===== src/rtl/pipe_pkg.sv =====
// Shared pipeline definitions: controller state encoding and the
// bubble value loaded into a flushed pipeline register.
package pipe_pkg;

   typedef enum logic [1:0] {
      ST_INIT     = 2'd0,
      ST_RUN      = 2'd1,
      ST_MDU_WAIT = 2'd2
   } state_e;

   typedef struct packed {
      logic [1:0] wb;
      logic [2:0] m;
      logic [3:0] ex;
   } ctrl_t;

   localparam ctrl_t CTRL_BUBBLE = '0;

endpackage


===== src/rtl/pipe_hazard_ctrl_if.sv =====
// Hazard inputs from the pipeline and the register load/flush
// controls returned to it.
interface pipe_hazard_ctrl_if;

   logic [4:0] ifid_rs;
   logic [4:0] ifid_rt;
   logic       ifid_uses_rt;
   logic       idex_memread;
   logic [4:0] idex_rt;
   logic       branch_taken;
   logic       mem_req;
   logic       mem_ready;
   logic       mdu_start;
   logic       mdu_done;

   logic       pc_we;
   logic       ifid_we;
   logic       idex_we;
   logic       exmem_we;
   logic       memwb_we;
   logic       ifid_flush;
   logic       idex_flush;
   logic       exmem_flush;
   logic       memwb_flush;

   modport master (
      output ifid_rs, ifid_rt, ifid_uses_rt,
      output idex_memread, idex_rt, branch_taken,
      output mem_req, mem_ready, mdu_start, mdu_done,
      input  pc_we, ifid_we, idex_we, exmem_we, memwb_we,
      input  ifid_flush, idex_flush, exmem_flush, memwb_flush
   );

   modport slave (
      input  ifid_rs, ifid_rt, ifid_uses_rt,
      input  idex_memread, idex_rt, branch_taken,
      input  mem_req, mem_ready, mdu_start, mdu_done,
      output pc_we, ifid_we, idex_we, exmem_we, memwb_we,
      output ifid_flush, idex_flush, exmem_flush, memwb_flush
   );

endinterface


===== src/rtl/pipe_hazard_ctrl_hazard_detect.sv =====
// Load-use compare between the load in EX and the sources of the
// instruction in ID; r0 never creates a dependency.
module hazard_detect (
   input  logic [4:0] ifid_rs,
   input  logic [4:0] ifid_rt,
   input  logic       ifid_uses_rt,
   input  logic       idex_memread,
   input  logic [4:0] idex_rt,
   output logic       load_use
);

   logic rs_hit;
   logic rt_hit;

   assign rs_hit = (idex_rt == ifid_rs);
   assign rt_hit = ifid_uses_rt && (idex_rt == ifid_rt);

   assign load_use = idex_memread && (idex_rt != 5'd0)
                     && (rs_hit || rt_hit);

endmodule


===== src/rtl/pipe_hazard_ctrl.sv =====
// Pipeline stall/flush controller: post-reset flush, load-use,
// branch squash, memory wait and MDU wait with timeout.
module pipe_hazard_ctrl
   import pipe_pkg::*;
#(
   parameter int INIT_CYCLES = 4,
   parameter int MDU_MAX     = 64,
   parameter int CNT_W       = 32
) (
   input  logic             clk,
   input  logic             rst_n,
   pipe_hazard_ctrl_if.slave hz,
   output logic [CNT_W-1:0] stall_cycles,
   output logic             mdu_timeout
);

   localparam int IW = $clog2(INIT_CYCLES + 1);
   localparam int TW = $clog2(MDU_MAX + 1);

   localparam logic [1:0] S_INIT = ST_INIT;
   localparam logic [1:0] S_RUN  = ST_RUN;
   localparam logic [1:0] S_MDU  = ST_MDU_WAIT;

   logic [1:0]    state;
   logic [IW-1:0] init_cnt;
   logic [TW-1:0] mdu_tmr;

   logic load_use;
   logic mem_wait;
   logic mdu_go;
   logic mdu_last;
   logic pc_we;

   hazard_detect u_hd (
      .ifid_rs      (hz.ifid_rs),
      .ifid_rt      (hz.ifid_rt),
      .ifid_uses_rt (hz.ifid_uses_rt),
      .idex_memread (hz.idex_memread),
      .idex_rt      (hz.idex_rt),
      .load_use     (load_use)
   );

   assign mem_wait = hz.mem_req && !hz.mem_ready;
   assign mdu_go   = hz.mdu_done && !mem_wait;
   assign mdu_last = (mdu_tmr == TW'(MDU_MAX - 1));

   always_comb begin
      pc_we          = 1'b1;
      hz.ifid_we     = 1'b1;
      hz.idex_we     = 1'b1;
      hz.exmem_we    = 1'b1;
      hz.memwb_we    = 1'b1;
      hz.ifid_flush  = 1'b0;
      hz.idex_flush  = 1'b0;
      hz.exmem_flush = 1'b0;
      hz.memwb_flush = 1'b0;
      case (state)
         S_RUN: begin
            if (mem_wait) begin
               pc_we          = 1'b0;
               hz.ifid_we     = 1'b0;
               hz.idex_we     = 1'b0;
               hz.exmem_we    = 1'b0;
               hz.memwb_flush = 1'b1;
            end else if (hz.mdu_start) begin
               pc_we          = 1'b0;
               hz.ifid_we     = 1'b0;
               hz.idex_we     = 1'b0;
               hz.exmem_flush = 1'b1;
            end else if (hz.branch_taken) begin
               hz.ifid_flush  = 1'b1;
               hz.idex_flush  = 1'b1;
            end else if (load_use) begin
               pc_we          = 1'b0;
               hz.ifid_we     = 1'b0;
               hz.idex_flush  = 1'b1;
            end
         end
         S_MDU: begin
            if (mem_wait) begin
               pc_we          = 1'b0;
               hz.ifid_we     = 1'b0;
               hz.idex_we     = 1'b0;
               hz.exmem_we    = 1'b0;
               hz.memwb_flush = 1'b1;
            end else if (!hz.mdu_done) begin
               pc_we          = 1'b0;
               hz.ifid_we     = 1'b0;
               hz.idex_we     = 1'b0;
               hz.exmem_flush = 1'b1;
            end
         end
         default: begin
            pc_we          = 1'b0;
            hz.ifid_flush  = 1'b1;
            hz.idex_flush  = 1'b1;
            hz.exmem_flush = 1'b1;
            hz.memwb_flush = 1'b1;
         end
      endcase
   end

   assign hz.pc_we = pc_we;

   always_ff @(posedge clk or negedge rst_n) begin
      if (!rst_n) begin
         state       <= S_INIT;
         init_cnt    <= '0;
         mdu_tmr     <= '0;
         mdu_timeout <= 1'b0;
      end else begin
         case (state)
            S_RUN: begin
               if (!mem_wait && hz.mdu_start) begin
                  state   <= S_MDU;
                  mdu_tmr <= '0;
               end
            end
            S_MDU: begin
               mdu_tmr <= mdu_tmr + 1'b1;
               if (mdu_go) begin
                  state <= S_RUN;
               end else if (mdu_last) begin
                  // Give up on the MDU; the pipeline resumes as normal.
                  state       <= S_RUN;
                  mdu_timeout <= 1'b1;
               end
            end
            default: begin
               if (init_cnt == IW'(INIT_CYCLES - 1)) begin
                  state <= S_RUN;
               end else begin
                  init_cnt <= init_cnt + 1'b1;
               end
            end
         endcase
      end
   end

   always_ff @(posedge clk or negedge rst_n) begin
      if (!rst_n) begin
         stall_cycles <= '0;
      end else if (state != S_INIT && !pc_we
                   && stall_cycles != '1) begin
         stall_cycles <= stall_cycles + 1'b1;
      end
   end

endmodule

===== src/flat_wrapper.sv =====
// flat-port wrapper written by rule: the top's interface ports become plain ports
module pipe_hazard_ctrl_flat import pipe_pkg::*;
#(
   parameter int INIT_CYCLES = 4,
   parameter int MDU_MAX     = 64,
   parameter int CNT_W       = 32
)
  (clk, rst_n, stall_cycles, mdu_timeout, hz_ifid_rs, hz_ifid_rt, hz_ifid_uses_rt, hz_idex_memread, hz_idex_rt, hz_branch_taken, hz_mem_req, hz_mem_ready, hz_mdu_start, hz_mdu_done, hz_pc_we, hz_ifid_we, hz_idex_we, hz_exmem_we, hz_memwb_we, hz_ifid_flush, hz_idex_flush, hz_exmem_flush, hz_memwb_flush);
  pipe_hazard_ctrl_if hz_i ();
  input  logic clk;
  input  logic rst_n;
  output logic [CNT_W-1:0] stall_cycles;
  output logic mdu_timeout;
  input wire logic [$bits(hz_i.ifid_rs)-1:0] hz_ifid_rs;
  input wire logic [$bits(hz_i.ifid_rt)-1:0] hz_ifid_rt;
  input wire logic [$bits(hz_i.ifid_uses_rt)-1:0] hz_ifid_uses_rt;
  input wire logic [$bits(hz_i.idex_memread)-1:0] hz_idex_memread;
  input wire logic [$bits(hz_i.idex_rt)-1:0] hz_idex_rt;
  input wire logic [$bits(hz_i.branch_taken)-1:0] hz_branch_taken;
  input wire logic [$bits(hz_i.mem_req)-1:0] hz_mem_req;
  input wire logic [$bits(hz_i.mem_ready)-1:0] hz_mem_ready;
  input wire logic [$bits(hz_i.mdu_start)-1:0] hz_mdu_start;
  input wire logic [$bits(hz_i.mdu_done)-1:0] hz_mdu_done;
  output wire logic [$bits(hz_i.pc_we)-1:0] hz_pc_we;
  output wire logic [$bits(hz_i.ifid_we)-1:0] hz_ifid_we;
  output wire logic [$bits(hz_i.idex_we)-1:0] hz_idex_we;
  output wire logic [$bits(hz_i.exmem_we)-1:0] hz_exmem_we;
  output wire logic [$bits(hz_i.memwb_we)-1:0] hz_memwb_we;
  output wire logic [$bits(hz_i.ifid_flush)-1:0] hz_ifid_flush;
  output wire logic [$bits(hz_i.idex_flush)-1:0] hz_idex_flush;
  output wire logic [$bits(hz_i.exmem_flush)-1:0] hz_exmem_flush;
  output wire logic [$bits(hz_i.memwb_flush)-1:0] hz_memwb_flush;
  assign hz_i.ifid_rs = hz_ifid_rs;
  assign hz_i.ifid_rt = hz_ifid_rt;
  assign hz_i.ifid_uses_rt = hz_ifid_uses_rt;
  assign hz_i.idex_memread = hz_idex_memread;
  assign hz_i.idex_rt = hz_idex_rt;
  assign hz_i.branch_taken = hz_branch_taken;
  assign hz_i.mem_req = hz_mem_req;
  assign hz_i.mem_ready = hz_mem_ready;
  assign hz_i.mdu_start = hz_mdu_start;
  assign hz_i.mdu_done = hz_mdu_done;
  assign hz_pc_we = hz_i.pc_we;
  assign hz_ifid_we = hz_i.ifid_we;
  assign hz_idex_we = hz_i.idex_we;
  assign hz_exmem_we = hz_i.exmem_we;
  assign hz_memwb_we = hz_i.memwb_we;
  assign hz_ifid_flush = hz_i.ifid_flush;
  assign hz_idex_flush = hz_i.idex_flush;
  assign hz_exmem_flush = hz_i.exmem_flush;
  assign hz_memwb_flush = hz_i.memwb_flush;
  pipe_hazard_ctrl #(.INIT_CYCLES(INIT_CYCLES), .MDU_MAX(MDU_MAX), .CNT_W(CNT_W)) u_core (.clk(clk), .rst_n(rst_n), .hz(hz_i), .stall_cycles(stall_cycles), .mdu_timeout(mdu_timeout));
endmodule

===== config.mk =====
export PLATFORM = asap7
export DESIGN_NAME = pipe_hazard_ctrl_flat
export DESIGN_NICKNAME = d
export VERILOG_FILES = /design/src/rtl/pipe_pkg.sv /design/src/rtl/pipe_hazard_ctrl_if.sv /design/src/rtl/pipe_hazard_ctrl_hazard_detect.sv /design/src/rtl/pipe_hazard_ctrl.sv /design/src/flat_wrapper.sv
export SDC_FILE = /design/constraint.sdc
export NUM_CORES = 1
export LEC_CHECK = 0
export BUFFER_PORTS_ARGS = -buffer_cell BUFx2_ASAP7_75t_R
export CAP_MARGIN = 40
export CORE_MARGIN = 2.5
export CORE_UTILIZATION = 57
export CORNER = BC
export CTS_CLUSTER_SIZE = 16
export DETAILED_ROUTE_END_ITERATION = 7
export GPL_ROUTABILITY_DRIVEN = 1
export GPL_TIMING_DRIVEN = 0
export PLACE_DENSITY_LB_ADDON = 0.1
export SYNTH_ARGS = -nofsm -noshare
export SYNTH_HDL_FRONTEND = slang
export SYNTH_SLANG_ARGS = --single-unit

===== constraint.sdc =====
# times in ps, capacitances in fF
create_clock -name clk -period 328 [get_ports clk]
set_input_delay 16.4 -clock clk [delete_from_list [all_inputs] [get_ports clk]]
set_output_delay 16.4 -clock clk [all_outputs]
set_load 1 [all_outputs]

==> metrics.md, run 1 <==
| Metric | Value |
|---|---|
| Crit share post-route | `0.833` |
| Worst R2R Path Depth | `6` |
| TNS Setup | `0 ps` |
| Internal power | `0.000618 W` |
| CTS tree | `done` |
| Yosys top cell area share | `0.413` |
| Cell variety after synth | `35` |
| # rows | `30` |
| RD Place Congestion | `0.551` |
| Setup Skew | `5.00 ps` |
| RSZ-0062 raised after global routing | `false` |
| Area grow syn2layout | `22.7%` |
| Reg2reg start | `u_core.stall_cycles[11]` |
| Peak supply drop | `0.00530 V` |
| Max-Cap Viols | `0` |
| Placed cell area | `49.6 um^2` |
| Clock Path Buffers | `2` |
| H-tree Lvls | `2` |
| Critical path peak fanout | `10` |
| DR DRC count | `0` |
| Status | `complete, no violations` |
| Pins Over Slew Limit | `0` |
| Core box area | `68.2 um^2` |
| Vias in the first global route | `2,797` |
| Synth Area per Inst | `0.143 um^2` |
| Buf/Inv on CP | `4` |
| CTS buffer count | `5` |
| Fmax | `3660 MHz` |
| Final Hold Fails | `0` |
| #FFs+latches synth | `45` |
| Worst setup path class | `flip-flop to output pin` |
| Global-route wire length before repair | `1370 um` |
| Slowest stage cell, crit path | `DFFASRHQNx1` |
| Sequential share of power | `0.346` |
| Post-CTS Setup Repair Bufs | `0` |
| Pleak | `30.0 nW` |
| CP peak stage delay | `58 ps` |
| Post-layout util | `0.742` |
| Final setup fails | `0` |
| Min-Delay Path Class | `input pin to async pin` |
| Power per Cell Area | `20,500 nW/um^2` |
| DR vias | `2,965` |
| Critical path required time | `312 ps` |
| Cts-stage hold buffer count | `1` |
| Clock latency on the worst-skew pair | `41 ps` |
| Clock transition at path regs | `30 ps` |
| Synth area leaders | `DFFASRHQNx1 41%, XNOR2x1 8.9%, INVx1 5.5%` |
| Clock power share | `0.127` |
| Worst Slack Setup Final | `54.8 ps` |
| Family with the most delay on the worst path | `buffers and inverters` |
| Routed WL | `871 um` |
| Antenna-violating nets left | `0` |
| Critical Path AT | `257 ps` |
| Fin area | `50.6 um^2` |
| Yosys warns | `1` |
| Net Sw Frac | `0.405` |
| Root buf cell | `BUFx2` |
| Post-DP HPWL | `708 um` |
| Post-Syn Area | `41.3 um^2` |
| Initial core utilization | `0.605` |
| Flop-to-flop setup slack | `84 ps` |
| Die W | `13.5 um` |
| Final Net Count | `429` |
| Detailed Route Iter0 Violations | `81` |
| Top cell by count, worst path | `NAND2x1` |
| Largest net degree at the start of global routing | `46` |
| GRT overflow | `0` |
| Synthesized instance count | `288` |
| PortBufs | `64` |
| Crit path launch type | `flip-flop` |
| Worst Tran Pin Value | `158 ps` |
| Switch Pwr | `0.000420 W` |
| Die Height | `13.5 um` |
| # clock sinks | `45` |
| Final Critical Period | `273 ps` |
| Vias per inst | `6.36` |
| Layout cell share with drive strength beyond 1 | `0.315` |
| Die area | `182 um^2` |
| Slew headroom | `0.505` |
| DRT Pass-1 Iters | `3` |
| Register area share after synthesis | `0.413` |
| WL/cell | `1.87 um` |
| PostCTS Resize Cnt | `0` |
| Hold_ws | `5.64 ps` |
| All-layer global routing usage | `0.0577` |
| Commonest non-fill, non-tap cell in the layout | `BUFx2` |
| Most frequent cells in the layout | `73 x BUFx2, 52 x INVx1, 46 x TIEHIx1, 45 x DFFASRHQNx1, 21 x XNOR2x1` |
| ANT cells | `0` |
| Logic gate share of total power | `0.528` |
| R2r endpoint | `u_core.stall_cycles[26]` |
| Critical Path, Cell by Cell | `INVx1 -> NAND2x1 -> OR3x1 -> AO32x1 -> BUFx6f -> BUFx12f -> NAND2x1 -> BUFx2` |
| Cell taking the most area after synthesis | `DFFASRHQNx1` |
| Worst Setup End Kind | `output pin` |
| I/O pin count | `66` |
| Pre-CTS setup slack | `90.4 ps` |
## cell families (layout without fill, tap and decap cells)
kind of cell | Yosys count | count (layout) | synth area share
XOR/XNOR | 34 | 34 | 0.140
other | 1 | 46 | 0.00106
AND/OR/NAND/NOR | 103 | 103 | 0.245
flip-flops | 45 | 45 | 0.413
buffers and inverters | 62 | 135 | 0.0869
AO/OA/AOI/OAI | 43 | 43 | 0.114
## power by group through the flow
| stage | combinational (W) | sequential (W) | clock (W) |
|---|---|---|---|
| 2_1_floorplan | 0.000413 | 0.000356 | 0 |
| 3_3_place_gp | 0.000544 | 0.000364 | 0 |
| 3_5_place_dp | 0.000549 | 0.000365 | 0 |
| 4_1_cts | 0.000552 | 0.000359 | 0.000133 |
| 5_1_grt | 0.000576 | 0.000364 | 0.000138 |
| 6_report | 0.000548 | 0.000359 | 0.000131 |
## sequential cells by signal, summed over array words and instances (netlist names)
register and cells:
u_core.state 2, u_core.init_cnt 3, u_core.stall_cycles 32, u_core.mdu_tmr 7
u_core.mdu_timeout 1
## worst reg2reg max path, stage by stage, from the launching register on
cell	delay, ps
DFFASRHQNx1	60
OR5x1	44
NOR3x1	19
AND3x1	33
AND5x1	32
AND3x2	25
XNOR2x1	17
## through the flow
step | cells | power [W]
floorplan | 333 | 0.000769
global placement | 457 | 0.000908
detailed placement | 457 | 0.000914
CTS | 466 | 0.00104
global route | 466 | 0.00108
finish | 466 | 0.00104
## synth_stat cells
cell,n
AND2x4,1
BUFx6f,5
OR3x2,1
AO32x1,2
OR4x1,6
OR5x1,4
OR2x2,4
OR3x1,11
XOR2x2,1
AO21x1,10
AND5x2,1
AND2x2,7
XNOR2x2,12
AO22x1,1
DFFASRHQNx1,45
AND4x2,2
BUFx12f,1
NAND2x1,10
XNOR2x1,21
NOR3x1,1
TIEHIx1,1
NOR2x1,14
AND4x1,14
OAI21x1,8
OA211x2,1
AND5x1,6
BUFx2,2
AOI21x1,9
AND3x1,17
AO31x2,1
NAND3x1,1
OA21x2,11
AND3x2,3
BUFx3,2
INVx1,52
## layer usage
metal  vias to the layer above  GRT usage  wire length, um
M7                           -          0                0
M5                           0     0.0149               31
M4                          31     0.0431              146
M2                        1608      0.109              275
M1                        1125          -                -
M3                         201      0.116              418
M6                           0          0                0
## worst max path at each step
stage	startpoint	end	slack, ps	cells after the start
after CTS	u_core.state[0]	hz_ifid_we	56	8
after detailed placement	u_core.stall_cycles[11]	u_core.stall_cycles[26]	90	6
after global routing	u_core.state[0]	hz_ifid_we	44	8
after global placement	u_core.stall_cycles[11]	u_core.stall_cycles[26]	92	6
after floorplan	u_core.stall_cycles[11]	u_core.stall_cycles[26]	102	6
final	u_core.state[0]	hz_ifid_we	55	8
## final cells by class
type | count | area, um^2
multi-input combinational | 180 | 20.6
sequential | 45 | 17.1
clock buffer | 8 | 0.904
buffer | 10 | 1.31
fill | 376 | 17.6
timing repair buffer | 65 | 4.74
inverter | 52 | 2.27
tie | 46 | 2.01
tap | 60 | 1.75
(Power assumes the default switching activity.)
==> run 2, diff against run 1 <==
--- a/config.mk
+++ b/config.mk
@@ -8,7 +8,7 @@
 export BUFFER_PORTS_ARGS = -buffer_cell BUFx2_ASAP7_75t_R
 export CAP_MARGIN = 40
 export CORE_MARGIN = 2.5
-export CORE_UTILIZATION = 57
+export CORE_UTILIZATION = 51
 export CORNER = BC
 export CTS_CLUSTER_SIZE = 16
 export DETAILED_ROUTE_END_ITERATION = 7
==> constraint.sdc (replaced) <==
# times in ps, capacitances in fF
create_clock -name clk -period 250 [get_ports clk]
set_input_delay 12.5 -clock clk [delete_from_list [all_inputs] [get_ports clk]]
set_output_delay 12.5 -clock clk [all_outputs]
set_load 1 [all_outputs]
==> run 2 against run 1 <==
Flip-flop and latch count unchanged. Clock power about the same. Setup slack worse by 48 ps. First-iteration DRC count down 20%. Core utilization down 7.9 points. Power up 30%. Wire length up 1.8%. Sequential share of layout area down 0.29 points. Register-to-register slack worse by 78 ps. Via count up 0.51%. Clock skew up 0.76 ps. Largest cell class unchanged. Highest routed layer unchanged.
==> metrics.md, run 2 (synthesized netlist as in run 1, its figures left out) <==
| Metric | Value |
|---|---|
| Status | `complete, no violations` |
| Most frequent cells in the layout | `73 x BUFx2, 50 x INVx1, 46 x TIEHIx1, 45 x DFFASRHQNx1, 21 x XNOR2x1` |
| Pre-CTS setup slack | `10.4 ps (-80.0 ps)` |
| Biggest register | `u_core.stall_cycles` |
| Crit path launch type | `flip-flop` |
| DRT Pass-1 Iters | `4 (+1)` |
| Final Hold Fails | `0 (unchanged)` |
| GRT overflow | `0 (unchanged)` |
| I/O pin count | `66 (unchanged)` |
| Critical Path AT | `272 ps (+15 ps)` |
| Antenna-violating nets left | `0 (unchanged)` |
| Area grow syn2layout | `23.7%` |
| Peak supply drop | `0.00546 V (+3.0%)` |
| DR DRC count | `0 (unchanged)` |
| RSZ-0062 raised after global routing | `false` |
| Slew headroom | `0.516 (+0.0111)` |
| Post-layout util | `0.663 (-0.0786)` |
| Largest net degree at the start of global routing | `46 (unchanged)` |
| Setup Skew | `5.76 ps (+0.757 ps)` |
| Vias per inst | `6.29 (-1.2%)` |
| Clock transition at path regs | `29 ps (about the same)` |
| Detailed Route Iter0 Violations | `65 (-20%)` |
| Worst setup path class | `flip-flop to flip-flop` |
| PortBufs | `64 (unchanged)` |
| Post-DP HPWL | `713 um (+0.75%)` |
| Routed WL | `887 um (+1.8%)` |
| Root buf cell | `BUFx2` |
| Final Critical Period | `243 ps` |
| Final setup fails | `0 (unchanged)` |
| ANT cells | `0 (unchanged)` |
| Hold_ws | `5.13 ps (-0.514 ps)` |
| Initial core utilization | `0.536 (-0.0687)` |
| GR M2 Demand/Resource | `0.106 (-0.00234)` |
| Die area | `196 um^2 (+7.3%)` |
| CTS tree | `done` |
| Final Net Count | `433 (+0.93%)` |
| CTS buffer count | `5 (unchanged)` |
| All-layer global routing usage | `0.0552 (-0.00252)` |
| Vias in the first global route | `2,774 (-0.82%)` |
| Layout cell share with drive strength beyond 1 | `0.332 (+0.0164)` |
| Pleak | `30.4 nW (+1.2%)` |
| Fin area | `51.1 um^2 (+0.86%)` |
| RD Place Congestion | `0.547 (-0.60%)` |
| Crit share post-route | `0.973` |
| Fmax | `4110 MHz` |
| Placed cell area | `49.8 um^2 (+0.23%)` |
| Gr busiest metal | `M3` |
| Leading registers by flop count | `u_core.stall_cycles: 32 flops, u_core.mdu_tmr: 7 flops, u_core.init_cnt: 3 flops` |
| DR vias | `2,980 (+0.51%)` |
| TNS Setup | `0 ps (unchanged)` |
| Global-route M3 utilization | `0.112 (-0.00400)` |
| Max-Cap Viols | `0 (unchanged)` |
| Worst Setup End Kind | `flip-flop` |
| Die W | `14.0 um (+3.6%)` |
| Die Height | `14.0 um (+3.6%)` |
| M4 Usage GRT | `0.0371 (-0.00601)` |
| Critical path peak fanout | `5 (-5)` |
| H-tree Lvls | `2 (unchanged)` |
| Worst Tran Pin Value | `155 ps (-3.54 ps)` |
| # clock sinks | `45 (unchanged)` |
| WL/cell | `1.87 um (+0.12%)` |
| Clock Path Buffers | `2 (unchanged)` |
| Pins Over Slew Limit | `0 (unchanged)` |
| # rows | `32 (+6.7%)` |
| Min-Delay Path Class | `input pin to flip-flop` |
| Max reg flops | `32 (unchanged)` |
| Flop-to-flop setup slack | `7 ps (-78 ps)` |
| Worst Slack Setup Final | `6.87 ps (-47.9 ps)` |
| Critical path required time | `279 ps (-32 ps)` |
| Global-route wire length before repair | `1420 um (+3.9%)` |
| Commonest non-fill, non-tap cell in the layout | `BUFx2` |
| Core box area | `77.0 um^2 (+13%)` |
| Power per Cell Area | `26,400 nW/um^2 (+29%)` |
| Clock latency on the worst-skew pair | `42 ps (about the same)` |
==> run 2: cell count changes in the layout (fill, tap and decap cells not counted) <==
cell / before / now
AND2x2: 7 / 6
AND2x4: 1 / 2
BUFx12: 2 / 0
BUFx3: 2 / 6
BUFx6f: 5 / 6
INVx1: 52 / 50
INVx2: 0 / 2
INVx4: 0 / 1
NAND2x1: 10 / 8
NAND2x2: 0 / 2
==> run 2: layout make-up <==
cell class | count | area (um^2)
sequential | 45 | 17.1
clock inverter | 1 | 0.0875
buffer | 10 | 1.37
tie | 46 | 2.01
multi-input combinational | 180 | 20.7
inverter | 52 | 2.30
timing repair buffer | 69 | 5.10
clock buffer | 7 | 0.510
tap | 64 | 1.87
fill | 444 | 25.9
==> run 2: repair_timing <==
action	in CTS	in global routing
setup buffers	1	3
setup endpoints to repair	2	3
resized for setup	2	5
pin swaps	0	3
endpoints found under the hold margin	20	0
hold buffers	1	0
==> run 2: path summary, 6_finish.rpt <==
| path | start | to | depth (start not counted) |
|---|---|---|---|
| min in group asynchronous | rst_n | u_core.stall_cycles[11] | 2 |
| worst min-delay path | hz_mdu_start | u_core.state[1] | 3 |
| max in group asynchronous | rst_n | u_core.stall_cycles[18] | 2 |
| worst min register to register | u_core.mdu_timeout | u_core.mdu_timeout | 1 |
| worst max-delay path | u_core.stall_cycles[10] | u_core.stall_cycles[26] | 6 |
| worst max register to register | u_core.stall_cycles[10] | u_core.stall_cycles[26] | 6 |
==> run 2: report_power, final <==
group / leakage (nW) / internal (W) / switching (W) / total [W]
clock network: 0.370 / 0.0000401 / 0.0000877 / 0.000128
registers: 5.43 / 0.000369 / 0.0000971 / 0.000466
logic: 24.6 / 0.000376 / 0.000377 / 0.000754
==> run 2: through the flow <==
step,std cells,total power (W)
after floorplan,333,0.00101
after global placement,461,0.00119
after detailed placement,461,0.00120
after CTS,471,0.00133
after global routing,474,0.00140
final,474,0.00135
==> run 2: routing by layer <==
| metal | up-vias | wire, um |
|---|---|---|
| M7 | - | 0 |
| M6 | 0 | 0 |
| M5 | 0 | 30 |
| M4 | 42 | 128 |
| M3 | 177 | 431 |
| M2 | 1637 | 297 |
| M1 | 1124 | - |
==> run 2: critical path, stage by stage, from the launching register on <==
cell and delay (ps):
DFFASRHQNx1 61, OR5x1 43, NOR3x1 19, AND3x1 34, AND5x1 32, AND3x2 25
XNOR2x1 16
